--- src/rtl/writeback_etapa_pkg.sv ---
// Shared constants for the decode, memory and writeback stages: load-type codes,
// default byte-lane ordering and the writeback stage-register layout.
package writeback_etapa_pkg;

  localparam bit DEFAULT_BIG_ENDIAN = 1'b1;
  localparam int DEFAULT_CNT_W      = 32;

  // Codes 101-111 are not listed and fall through to word loads everywhere.
  typedef enum logic [2:0] {
    LOAD_LW  = 3'b000,
    LOAD_LH  = 3'b001,
    LOAD_LHU = 3'b010,
    LOAD_LB  = 3'b011,
    LOAD_LBU = 3'b100
  } load_type_e;

  typedef struct packed {
    logic        reg_write;
    logic        mem_to_reg;
    logic [2:0]  load_type;
    logic [1:0]  byte_addr;
    logic [4:0]  write_reg;
    logic [31:0] alu_result;
    logic [31:0] mem_data;
  } stage_t;

  function automatic logic is_misaligned(input logic       mem_to_reg,
                                         input logic [2:0] load_type,
                                         input logic [1:0] byte_addr);
    logic bad_addr;
    case (load_type)
      LOAD_LB, LOAD_LBU:  bad_addr = 1'b0;
      LOAD_LH, LOAD_LHU:  bad_addr = byte_addr[0];
      default:            bad_addr = (byte_addr != 2'b00);
    endcase
    return mem_to_reg && bad_addr;
  endfunction

endpackage

--- src/rtl/writeback_etapa_if.sv ---
// MEM->WB pipeline bus: stage control, incoming instruction fields and the
// register-bank write port plus status outputs.
interface writeback_etapa_if
  import writeback_etapa_pkg::*;
#(
  parameter int CNT_W = DEFAULT_CNT_W
);

  logic             stall;
  logic             flush;
  logic             in_valid;
  logic             in_regWrite;
  logic             in_memToReg;
  logic [2:0]       in_loadType;
  logic [1:0]       in_byteAddr;
  logic [4:0]       in_writeReg;
  logic [31:0]      in_aluResult;
  logic [31:0]      in_memData;

  logic             regWrite;
  logic [4:0]       writeReg;
  logic [31:0]      writeData;
  logic             addrError;
  logic [CNT_W-1:0] retired;

  modport master (
    output stall, flush, in_valid, in_regWrite, in_memToReg, in_loadType,
           in_byteAddr, in_writeReg, in_aluResult, in_memData,
    input  regWrite, writeReg, writeData, addrError, retired
  );

  modport slave (
    input  stall, flush, in_valid, in_regWrite, in_memToReg, in_loadType,
           in_byteAddr, in_writeReg, in_aluResult, in_memData,
    output regWrite, writeReg, writeData, addrError, retired
  );

endinterface

--- src/rtl/writeback_etapa_extractor.sv ---
// Load alignment and extension: picks the byte/halfword addressed by the low
// address bits out of the raw memory word and sign- or zero-extends it.
module writeback_etapa_extractor
  import writeback_etapa_pkg::*;
#(
  parameter bit BIG_ENDIAN = DEFAULT_BIG_ENDIAN
) (
  input  logic [2:0]  i_load_type,
  input  logic [1:0]  i_byte_addr,
  input  logic [31:0] i_mem_data,
  output logic [31:0] o_value
);

  // Big-endian lane k lives at physical byte 3-k, which is ~k for two bits.
  function automatic logic [7:0] lane(input logic [31:0] word, input logic [1:0] idx);
    logic [1:0] phys;
    phys = BIG_ENDIAN ? ~idx : idx;
    return word[{phys, 3'b000} +: 8];
  endfunction

  logic [7:0]  w_byte;
  logic [15:0] w_half;

  assign w_byte = lane(i_mem_data, i_byte_addr);
  assign w_half = {lane(i_mem_data, {i_byte_addr[1], ~BIG_ENDIAN}),
                   lane(i_mem_data, {i_byte_addr[1],  BIG_ENDIAN})};

  // NOTE: o_value is given a default before the case so no path leaves it unassigned (no latch).
  always_comb begin
    o_value = i_mem_data;
    case (i_load_type)
      LOAD_LB:  o_value = {{24{w_byte[7]}}, w_byte};
      LOAD_LBU: o_value = {24'h000000, w_byte};
      LOAD_LH:  o_value = {{16{w_half[15]}}, w_half};
      LOAD_LHU: o_value = {16'h0000, w_half};
      default:  o_value = i_mem_data;
    endcase
  end

endmodule

--- src/rtl/writeback_etapa.sv ---
// Writeback pipeline stage: one stage register with stall/flush control,
// load extraction, misalignment detection and a retired-instruction counter.
module writeback_etapa
  import writeback_etapa_pkg::*;
#(
  parameter bit BIG_ENDIAN = DEFAULT_BIG_ENDIAN,
  parameter int CNT_W      = DEFAULT_CNT_W
) (
  input  logic             clock,
  input  logic             reset,
  writeback_etapa_if.slave bus
);

  logic             r_valid;
  stage_t           r_stage;
  logic [CNT_W-1:0] r_retired;

  logic             w_capture;
  logic             w_advance;
  logic             w_misaligned;
  logic [31:0]      w_load_value;

  assign w_capture = !bus.stall && !bus.flush;
  // An instruction leaves the stage when it is replaced or flushed.
  assign w_advance = r_valid && (!bus.stall || bus.flush);

  always_ff @(posedge clock) begin
    if (reset) begin
      r_valid   <= 1'b0;
      r_retired <= '0;
    end else begin
      if (bus.flush) begin
        r_valid <= 1'b0;
      end else if (!bus.stall) begin
        r_valid <= bus.in_valid;
      end
      if (w_advance) begin
        r_retired <= r_retired + CNT_W'(1);
      end
    end
  end

  // NOTE: data fields carry no reset; every output that matters is qualified by r_valid.
  always_ff @(posedge clock) begin
    if (w_capture) begin
      r_stage <= '{
        reg_write:  bus.in_regWrite,
        mem_to_reg: bus.in_memToReg,
        load_type:  bus.in_loadType,
        byte_addr:  bus.in_byteAddr,
        write_reg:  bus.in_writeReg,
        alu_result: bus.in_aluResult,
        mem_data:   bus.in_memData
      };
    end
  end

  writeback_etapa_extractor #(
    .BIG_ENDIAN (BIG_ENDIAN)
  ) u_extractor (
    .i_load_type (r_stage.load_type),
    .i_byte_addr (r_stage.byte_addr),
    .i_mem_data  (r_stage.mem_data),
    .o_value     (w_load_value)
  );

  assign w_misaligned = is_misaligned(r_stage.mem_to_reg, r_stage.load_type,
                                      r_stage.byte_addr);

  // Register 0 is hard-wired, so writes to it are suppressed here.
  assign bus.regWrite  = r_valid && r_stage.reg_write &&
                         (r_stage.write_reg != 5'd0) && !w_misaligned;
  assign bus.writeReg  = r_stage.write_reg;
  assign bus.writeData = r_stage.mem_to_reg ? w_load_value : r_stage.alu_result;
  assign bus.addrError = r_valid && w_misaligned;
  assign bus.retired   = r_retired;

endmodule

--- src/flat_wrapper.sv ---
// flat-port wrapper written by rule: the top's interface ports become plain ports
module writeback_etapa_flat import writeback_etapa_pkg::*;
#(
  parameter bit BIG_ENDIAN = DEFAULT_BIG_ENDIAN,
  parameter int CNT_W      = DEFAULT_CNT_W
)
  (clock, reset, bus_stall, bus_flush, bus_in_valid, bus_in_regWrite, bus_in_memToReg, bus_in_loadType, bus_in_byteAddr, bus_in_writeReg, bus_in_aluResult, bus_in_memData, bus_regWrite, bus_writeReg, bus_writeData, bus_addrError, bus_retired);
  writeback_etapa_if #(.CNT_W(CNT_W)) bus_i ();
  input  logic clock;
  input  logic reset;
  input wire logic [$bits(bus_i.stall)-1:0] bus_stall;
  input wire logic [$bits(bus_i.flush)-1:0] bus_flush;
  input wire logic [$bits(bus_i.in_valid)-1:0] bus_in_valid;
  input wire logic [$bits(bus_i.in_regWrite)-1:0] bus_in_regWrite;
  input wire logic [$bits(bus_i.in_memToReg)-1:0] bus_in_memToReg;
  input wire logic [$bits(bus_i.in_loadType)-1:0] bus_in_loadType;
  input wire logic [$bits(bus_i.in_byteAddr)-1:0] bus_in_byteAddr;
  input wire logic [$bits(bus_i.in_writeReg)-1:0] bus_in_writeReg;
  input wire logic [$bits(bus_i.in_aluResult)-1:0] bus_in_aluResult;
  input wire logic [$bits(bus_i.in_memData)-1:0] bus_in_memData;
  output wire logic [$bits(bus_i.regWrite)-1:0] bus_regWrite;
  output wire logic [$bits(bus_i.writeReg)-1:0] bus_writeReg;
  output wire logic [$bits(bus_i.writeData)-1:0] bus_writeData;
  output wire logic [$bits(bus_i.addrError)-1:0] bus_addrError;
  output wire logic [$bits(bus_i.retired)-1:0] bus_retired;
  assign bus_i.stall = bus_stall;
  assign bus_i.flush = bus_flush;
  assign bus_i.in_valid = bus_in_valid;
  assign bus_i.in_regWrite = bus_in_regWrite;
  assign bus_i.in_memToReg = bus_in_memToReg;
  assign bus_i.in_loadType = bus_in_loadType;
  assign bus_i.in_byteAddr = bus_in_byteAddr;
  assign bus_i.in_writeReg = bus_in_writeReg;
  assign bus_i.in_aluResult = bus_in_aluResult;
  assign bus_i.in_memData = bus_in_memData;
  assign bus_regWrite = bus_i.regWrite;
  assign bus_writeReg = bus_i.writeReg;
  assign bus_writeData = bus_i.writeData;
  assign bus_addrError = bus_i.addrError;
  assign bus_retired = bus_i.retired;
  writeback_etapa #(.BIG_ENDIAN(BIG_ENDIAN), .CNT_W(CNT_W)) u_core (.clock(clock), .reset(reset), .bus(bus_i));
endmodule
--- config.mk ---
export PLATFORM = ihp-sg13g2
export DESIGN_NAME = writeback_etapa_flat
export DESIGN_NICKNAME = d
export VERILOG_FILES = /design/src/rtl/writeback_etapa_pkg.sv /design/src/rtl/writeback_etapa_if.sv /design/src/rtl/writeback_etapa_extractor.sv /design/src/rtl/writeback_etapa.sv /design/src/flat_wrapper.sv
export SDC_FILE = /design/constraint.sdc
export NUM_CORES = 1
export LEC_CHECK = 0
export ABC_AREA = 1
export CAP_MARGIN = 25
export CORE_MARGIN = 24
export CORE_UTILIZATION = 50
export CTS_CLUSTER_SIZE = 5
export DETAILED_ROUTE_END_ITERATION = 8
export DONT_BUFFER_PORTS = 1
export GPL_ROUTABILITY_DRIVEN = 0
export PLACE_DENSITY = 0.71
export SYNTH_ARGS = -nofsm -noshare
export SYNTH_HDL_FRONTEND = slang
export SYNTH_SLANG_ARGS = --single-unit
--- constraint.sdc ---
create_clock -name clock -period 3.13 [get_ports clock]
set_input_delay 0.4695 -clock clock [delete_from_list [all_inputs] [get_ports clock]]
set_output_delay 0.4695 -clock clock [all_outputs]
set_load 0.02 [all_outputs]
==> results of run 1 <==
power by group through the flow:
| stage | combinational, mW | clock (mW) | sequential, mW |
|---|---|---|---|
| 2_1_floorplan | 0.339 | 0 | 2.08 |
| 3_3_place_gp | 0.413 | 0 | 2.11 |
| 3_5_place_dp | 0.419 | 0 | 2.11 |
| 4_1_cts | 0.423 | 1.17 | 2.10 |
| 5_1_grt | 0.467 | 1.23 | 2.11 |
| 6_report | 0.421 | 1.15 | 2.10 |
metrics by stage:
stage	util	power (mW)	setup slack (ns)	hold slack [ns]	std cells
after floorplan	-	2.42	1.49	0.279	677
after global placement	0.555	2.52	1.16	0.292	680
after detailed placement	0.555	2.53	1.06	0.295	680
after CTS	0.595	3.70	0.721	0.218	700
after global routing	0.595	3.80	0.554	0.211	700
final	0.595	3.67	0.721	0.233	700
registers in the layout, indices dropped and copies added, names as in the netlist:
signal               flops
u_core.bus.retired      32
u_core.bus.writeReg      5
u_core.r_stage          71
u_core.r_valid           1
layout make-up:
type	count	share of cell area
clock inverters	3	0.00145
flip-flops and latches	109	0.475
inverters	70	0.0347
tie cells	109	0.0704
repair buffers	37	0.0241
multi-input cells	355	0.328
clock buffers	17	0.0667
Yosys cell counts, drive strengths merged:
master  instances
inv            70
and2            4
nor2b           9
nor2           52
o21ai          42
a221oi          5
nand2          58
nor4            4
mux2           48
nand3           5
or2             2
nand4           9
and3            7
nand2b          1
a21oi          34
a22oi          39
tiehi           1
buf            34
nor3           36
dfrbpq        109
routing by layer:
| layer | track usage | share of wire | vias up |
|---|---|---|---|
| Metal5 | 0 | 0 | - |
| Metal3 | 0.121 | 0.43 | 50 |
| Metal4 | 0.00104 | 0.016 | 0 |
| Metal1 | - | - | 2167 |
| Metal2 | 0.206 | 0.55 | 1759 |
worst max-delay path by stage:
stage	from	end	slack, ns	depth (start not counted)
after CTS	u_core.r_stage[70]	bus_writeData[25]	0.72	9
after floorplan	bus_flush	u_core.bus.retired[15]	1.49	14
final	u_core.r_stage[70]	bus_writeData[25]	0.72	9
after detailed placement	u_core.r_stage[70]	bus_writeData[25]	1.06	9
after global routing	u_core.r_stage[70]	bus_writeData[25]	0.55	9
after global placement	u_core.r_stage[70]	bus_writeData[24]	1.16	9
logic make-up after synthesis:
logic type,after synthesis
buffers and inverters,104
AO/OA/AOI/OAI,120
multiplexers,48
flip-flops,109
other,1
AND/OR/NAND/NOR,187
==> reports/results.tsv, run 1 <==
stage	metric	value	unit
critical_path	reg2reg_from	u_core.bus.retired[0]	
critical_path	critPathBufInv	4	
run	maxCapViolations	0	
clock_network	postCtsHoldBufs	0	
min_path	holdPathEnd	u_core.bus.retired[13]	
route	wirelength	20300	um
synthesis	synthesis.area	9670	um2
floorplan	fp.dieW	187	um
sta	slew_headroom	0.799	
cells_and_area	design_area	11200	um2
clock_network	clk_pin_slew	0.03	ns
synthesis	synth.top_cell.area_share	0.553	
clock_network	cts_tree	built	
route	dr_wl_metal4	325	um
route	wl_metal3	8730	um
min_path	worstHoldStart	reset	
sta	fin_setup_tns	0	ns
clock_network	cts_made_buffers	17	
cells_and_area	finalNetCount	780	
global_routing	antenna_found_initial	0	
place	place_area	10500	um2
cells_and_area	drive_gt1_frac	0.0500	
route	drc	0	
floorplan	rows	36	
sta	drv_fanout	1	
route	routed_via_density	5.68	
synthesis	synth_simple_gate_area_frac	0.167	
synthesis	ys_ff_latch	109	
synthesis	muxShareOfSynthArea	0.0901	
critical_path	end_kind	output port	
synthesis	ys_seq_area_frac	0.553	
critical_path	crit_fanout	8	
route	drt.antenna.violating_nets	0	
cells_and_area	multi_input_area	3680	um2
sta	report.final.slew_viol_count	0	
sta	rsz0062_at_grt	no	
critical_path	r2r_slack	1.35	ns
power	peakVddDrop	1990	uV
sta	setup_violations	0	
critical_path	reg2reg_to	u_core.bus.retired[28]	
critical_path	critPathKind	reg2out	
floorplan	start_util	0.512	
critical_path	cp_common_cell	buf_1	
synthesis	synth.avg_cell_area	17.0	um2
cells_and_area	final_cell_mix	109 x dfrbpq_1, 109 x tiehi, 70 x inv_1, 56 x nand2_1, 50 x nor2_1	
route	vias	3976	
run_status	status	complete, but fails checks	
sta	fin_worst_skew	0.00251	ns
min_path	hp-class	in2reg	
synthesis	syn-instance-count	569	
critical_path	cpPeakStageDelay	0.23	ns
critical_path	rr_worst_depth	9	
synthesis	synth_compound_area_frac	0.123	
clock_network	clock_sinks	109	
floorplan	fp.dieH	187	um
route	metal2_length	11300	um
clock_network	root_buffer	buf_8	
cells_and_area	syn2layout_area_growth	16.3	%
synthesis	synth_comb_area_leader	simple AND/OR/NAND/NOR gates	
floorplan	nWellTaps	0	
synthesis	ys.warnings.count	1	
cells_and_area	diodes	0	
power	power_density	326	nW/um2
sta	fmax	415	MHz
power	pwr-share-comb	0.115	
run_status	violations	fanout limit	
synthesis	synth_xor_xnor_area_share	0	
critical_path	crit_arrival	1.94	ns
power	pwr-share-clk	0.314	
clock_network	cts_resized	0	
global_routing	grt_pass1_vias	4104	
floorplan	core-area	18900	um2
clock_network	clockBufferDepth	2	
place	dpl.hpwl	16900	um
route	dr.pass1.iters	4	
cells_and_area	fillers	1002	
power	switching_share	0.197	
clock_network	cts_setup_buffers	0	
global_routing	overflow	0	
sta	tightest_slew	0.505	ns
synthesis	yosysTopAreaCell	dfrbpq_1	
critical_path	critical_path_required	2.66	ns
global_routing	grt_max_degree	29	
sta	hold_viol	0	
place	portBuffers	0	
floorplan	dieArea	35000	um2
synthesis	synth_area_leaders	dfrbpq_1 55%, mux2_1 9.0%, a22oi_1 4.4%	
critical_path	critPathTopFamily	buffers and inverters	
synthesis	synth_cell_types	28	
global_routing	grt_pass1_wl	30200	um
critical_path	cpMaxStageDelayCell	dfrbpq_1	
min_path	hold_depth	1	
power	seq_power_share	0.571	
power	p_leak	535	nW
clock_network	clock_latency	0.29	ns
clock_network	cts.htree.levels	4	
sta	finalCritPeriodShare	0.770	
route	drtIter0Drc	258	
cells_and_area	ff_latch_area	5340	um2
global_routing	track_usage	0.0796	
sta	min_period	2.41	ns
route	wl_per_cell	29.0	um
power	switchingPower	0.724	mW
critical_path	path_cells	buf_1 -> inv_1 -> nand2_1 -> a22oi_1 -> or2_1 -> a21oi_1 -> buf_1 -> buf_1 -> a22oi_1	
power	p_int	2.94	mW
critical_path	start_kind	register	
floorplan	pin_count	152	
(Power assumes the default switching activity.)
==> inputs of run 2 (changes only) <==
- clock period: 3.13 -> 2.3 ns (I/O delays scaled with it)
==> run 2 against run 1 <==
Against the previous run:
- the flow still finishes with violations (fanout limit)
- die area is the same
- core utilization up 0.13 points
- combinational power grew 38%
- worst setup slack worse by 0.52 ns
- critical path depth is 1 higher
- wire length grew 3.7%
- cell count is 0.29% higher
- clock power up 37%
- via count is 3.4% higher
- clock skew rose by 0.00098 ns
- first-iteration DRC count grew 6.6%
- sequential power rose by 36%
==> reports/results.tsv, run 2 (same netlist as run 1, synthesis figures left out) <==
stage	metric	value	unit
run_status	status	complete, but fails checks	
run_status	violations	fanout limit	
global_routing	grt_pass1_wl	31100	um
route	wirelength	21100	um
route	vias	4113	
global_routing	grt_pass1_vias	4255	
cells_and_area	diodes	0	
route	drtIter0Drc	275	
critical_path	end_kind	output port	
power	p_leak	537	nW
sta	fmax	477	MHz
floorplan	fp.dieW	187	um
cells_and_area	drive_gt1_frac	0.0556	
min_path	hp-class	in2reg	
clock_network	clk_pin_slew	0.03	ns
clock_network	clock_latency	0.29	ns
route	routed_via_density	5.86	
power	p_int	4.01	mW
sta	finalCritPeriodShare	0.912	
floorplan	fp.dieH	187	um
power	pwr-share-clk	0.314	
place	portBuffers	0	
cells_and_area	post-route-util	0.597	
global_routing	overflow	0	
floorplan	dieArea	35000	um2
power	switching_share	0.199	
floorplan	rows	36	
sta	min_period	2.10	ns
floorplan	pin_count	152	
floorplan	nWellTaps	0	
clock_network	cts_tree	built	
run	maxCapViolations	0	
sta	tightest_slew	0.474	ns
clock_network	root_buffer	buf_8	
cells_and_area	syn2layout_area_growth	16.5	%
power	pwr-share-comb	0.116	
cells_and_area	largest_reg_flops	71	
critical_path	start_kind	register	
sta	rsz0062_at_grt	no	
route	drt.antenna.violating_nets	0	
clock_network	clockBufferDepth	2	
place	dpl.hpwl	17500	um
critical_path	crit_arrival	1.75	ns
critical_path	critPathKind	reg2out	
clock_network	postCtsHoldBufs	0	
cells_and_area	final_cell_mix	109 x dfrbpq_1, 109 x tiehi, 70 x inv_1, 56 x nand2_1, 50 x nor2_1	
global_routing	antenna_found_initial	0	
power	seq_power_share	0.570	
cells_and_area	finalNetCount	782	
power	peakVddDrop	5210	uV
sta	fin_worst_skew	0.00349	ns
floorplan	core-area	18900	um2
global_routing	grt_max_degree	29	
sta	drv_fanout	1	
route	dr.pass1.iters	4	
critical_path	crit_fanout	8	
route	drc	0	
sta	report.final.slew_viol_count	0	
sta	slew_headroom	0.811	
sta	setup_violations	0	
power	switchingPower	0.995	mW
floorplan	start_util	0.512	
global_routing	track_usage	0.0821	
critical_path	critical_path_required	1.96	ns
clock_network	cts.htree.levels	4	
power	power_density	444	nW/um2
sta	hold_viol	0	
cells_and_area	regMostFlops	u_core.r_stage	
sta	fin_setup_tns	0	ns
clock_network	clock_sinks	109	
clock_network	cts_made_buffers	17	
route	wl_per_cell	30.0	um
## run 2: through the flow
step / hold slack, ns / instance area [um2] / std cells / power (mW) / worst slack, ns
floorplan: 0.279 / 10400 / 677 / 3.29 / 0.789
CTS: 0.0939 / 11200 / 700 / 5.03 / 0.124
detailed placement: 0.294 / 10500 / 680 / 3.45 / 0.460
global route: 0.0912 / 11300 / 702 / 5.19 / 0.00846
finish: 0.110 / 11300 / 702 / 5.01 / 0.201
global placement: 0.293 / 10500 / 680 / 3.43 / 0.571
## run 2: power by group through the flow
stage / clock [mW] / combinational, mW / sequential, mW
after floorplan: 0 / 0.461 / 2.83
after global placement: 0 / 0.562 / 2.87
after detailed placement: 0 / 0.574 / 2.88
after CTS: 1.60 / 0.578 / 2.86
after global routing: 1.68 / 0.643 / 2.87
final: 1.57 / 0.581 / 2.85
## run 2: area by class of cell
cell class              count  area [um2]
fillers                   977        7610
repair buffers             39         290
multi-input cells         355        3690
clock inverters             3        16.3
flip-flops and latches    109        5340
clock buffers              17         749
inverters                  70         390
tie cells                 109         791
## run 2: repair_timing
item	4_1_cts	5_1_grt
gates resized for setup	0	1
endpoints found under the setup margin	0	5
setup buffers	0	2
## run 2: layer usage
metal	share of wire	global-route usage	up-vias	wire [um]
Metal3	0.43	0.127	77	9120
Metal1	-	-	2179	-
Metal2	0.54	0.209	1857	11400
Metal4	0.026	0.00274	0	557
Metal5	0	0	-	0
## run 2: final timing paths
check / startpoint / end / slack [ns] / depth (start not counted)
max: u_core.r_stage[72] / bus_writeData[3] / 0.20 / 10
min: reset / u_core.bus.retired[16] / 0.11 / 1
max reg2reg: u_core.bus.retired[0] / u_core.bus.retired[28] / 0.50 / 9
min reg2reg: u_core.r_stage[51] / u_core.r_stage[51] / 0.30 / 2
## run 2: critical path: stages (launching register included)
cell,delay [ns]
dfrbpq_1,0.19
inv_1,0.07
nor3_1,0.15
a21oi_1,0.10
nand2_1,0.06
inv_1,0.11
buf_2,0.15
a21oi_1,0.08
inv_1,0.11
a221oi_1,0.21
a21oi_1,0.23
==> inputs of run 3 (changes only) <==
- CTS_BUF_LIST: unset -> sg13g2_buf_2 sg13g2_buf_4 sg13g2_buf_8
==> run 3 against run 2 <==
Against the previous run:
- the run still ends with fanout limit unresolved
- worst setup slack better by 0.039 ns
- clock skew is 0.0035 ns higher
- sequential share of layout area rose by 1.6 points
- combinational power is 1% lower
- maximum frequency is 1.9% higher
- clock-buffer cell count unchanged
- via count is 0.53% lower
- largest cell class unchanged
- highest routed layer is now Metal5
==> reports/results.tsv, run 3 (same netlist as run 1, synthesis figures left out) <==
stage	metric	value	unit
critical_path	cpMaxStageDelayCell	a21oi_1	
floorplan	rows	36	
global_routing	grt_max_degree	29	
cells_and_area	syn2layout_area_growth	12.7	%
critical_path	crit_arrival	1.71	ns
floorplan	fp.dieW	187	um
clock_network	cts.htree.levels	4	
sta	holdWs	0.171	ns
cells_and_area	regMostFlops	u_core.r_stage	
clock_network	clockBufferDepth	2	
sta	report.final.slew_viol_count	0	
sta	slew_headroom	0.811	
sta	fmax	486	MHz
global_routing	overflow	0	
floorplan	start_util	0.512	
critical_path	path_cells	inv_1 -> nor3_1 -> a21oi_1 -> nand2_1 -> inv_1 -> buf_2 -> a21oi_1 -> inv_1 -> a221oi_1 -> a21oi_1	
cells_and_area	final_cell_mix	109 x dfrbpq_1, 109 x tiehi, 70 x inv_1, 56 x nand2_1, 50 x nor2_1	
clock_network	cts_resized	0	
run	maxCapViolations	0	
run_status	violations	fanout limit	
critical_path	reg2reg_to	u_core.bus.retired[28]	
floorplan	nWellTaps	0	
floorplan	fp.dieH	187	um
clock_network	postCtsHoldBufs	0	
global_routing	grt_pass1_vias	4258	
sta	tightest_slew	0.473	ns
sta	fin_worst_skew	0.00703	ns
clock_network	cts_made_buffers	17	
clock_network	clock_sinks	109	
power	power_density	405	nW/um2
route	wirelength	21000	um
critical_path	start_kind	register	
min_path	hold_depth	1	
min_path	worstHoldStart	reset	
clock_network	cts_tree	built	
min_path	hp-class	in2reg	
sta	hold_viol	0	
run_status	status	complete, but fails checks	
route	wl_per_cell	29.9	um
sta	rsz0062_at_grt	no	
critical_path	critPathKind	reg2out	
place	portBuffers	0	
power	peakVddDrop	6350	uV
cells_and_area	fin_cells	700	
critical_path	critPathBufInv	4	
sta	fin_setup_tns	0	ns
critical_path	r2r_slack	0.50	ns
floorplan	core-area	18900	um2
place	dpl.hpwl	17500	um
floorplan	pin_count	152	
cells_and_area	diodes	0	
power	p_leak	549	nW
critical_path	end_kind	output port	
critical_path	critPathTopFamily	compound AO/OA/AOI/OAI gates	
route	drt.antenna.violating_nets	0	
cells_and_area	largest_reg_flops	71	
cells_and_area	finalNetCount	780	
sta	drv_fanout	1	
clock_network	clk_pin_slew	0.03	ns
global_routing	antenna_found_initial	0	
clock_network	root_buffer	buf_8	
critical_path	reg2reg_from	u_core.bus.retired[0]	
route	dr.pass1.iters	4	
route	drtIter0Drc	287	
min_path	holdPathEnd	u_core.bus.retired[6]	
critical_path	crit_fanout	8	
cells_and_area	drive_gt1_frac	0.0543	
critical_path	cpPeakStageDelay	0.25	ns
critical_path	rr_worst_depth	9	
global_routing	grt_pass1_wl	31000	um
route	routed_via_density	5.84	
clock_network	clock_latency	0.23	ns
floorplan	dieArea	35000	um2
clock_network	cts_setup_buffers	0	
place	placed_cells	680	
sta	finalCritPeriodShare	0.895	
critical_path	critical_path_required	1.96	ns
route	drc	0	
sta	setup_violations	0	
global_routing	track_usage	0.0814	
sta	min_period	2.06	ns
route	vias	4091	
[run 3: cell types whose count changed in the layout (fill, tap and decap cells not counted), sizes merged]
cell  before  now
buf       56   54
[run 3: how the worst max path moves through the flow]
| stage | from | endpoint | slack, ns | cells after the start |
|---|---|---|---|---|
| 6_report | u_core.r_stage[72] | bus_writeData[4] | 0.24 | 10 |
| 3_3_place_gp | u_core.r_stage[71] | bus_writeData[4] | 0.57 | 10 |
| 4_1_cts | u_core.r_stage[72] | bus_writeData[4] | 0.20 | 10 |
| 5_1_grt | u_core.r_stage[72] | bus_writeData[4] | 0.03 | 8 |
| 2_1_floorplan | bus_flush | u_core.bus.retired[15] | 0.79 | 14 |
| 3_5_place_dp | u_core.r_stage[72] | bus_writeData[4] | 0.46 | 10 |
[run 3: cell type report]
cell class / instances / area [um2]
fillers: 1003 / 7980
flip-flops and latches: 109 / 5340
inverters: 70 / 390
repair buffers: 37 / 276
tie cells: 109 / 791
multi-input cells: 355 / 3680
clock inverters: 3 / 16.3
clock buffers: 17 / 401
[run 3: power breakdown]
part,internal (mW),total (mW),switching (mW)
registers,2.77,2.85,0.0840
logic,0.195,0.575,0.380
clock network,0.543,0.985,0.441
total,3.50,4.41,0.905
[run 3: per-stage QoR]
step / setup slack [ns] / utilization / instance area (um2) / power, mW
2_1_floorplan: 0.789 / - / 10400 / 3.29
3_3_place_gp: 0.571 / 0.555 / 10500 / 3.43
3_5_place_dp: 0.460 / 0.555 / 10500 / 3.45
4_1_cts: 0.196 / 0.577 / 10900 / 4.44
5_1_grt: 0.0332 / 0.577 / 10900 / 4.58
6_report: 0.240 / 0.577 / 10900 / 4.41
[run 3: layer usage]
metal / track usage / share of wire / vias to the layer above / routed length (um)
Metal1: - / - / 2164 / -
Metal2: 0.206 / 0.53 / 1841 / 11100
Metal4: 0.00352 / 0.032 / 3 / 661
Metal5: 0 / 0.0021 / - / 44
Metal3: 0.126 / 0.43 / 83 / 9110
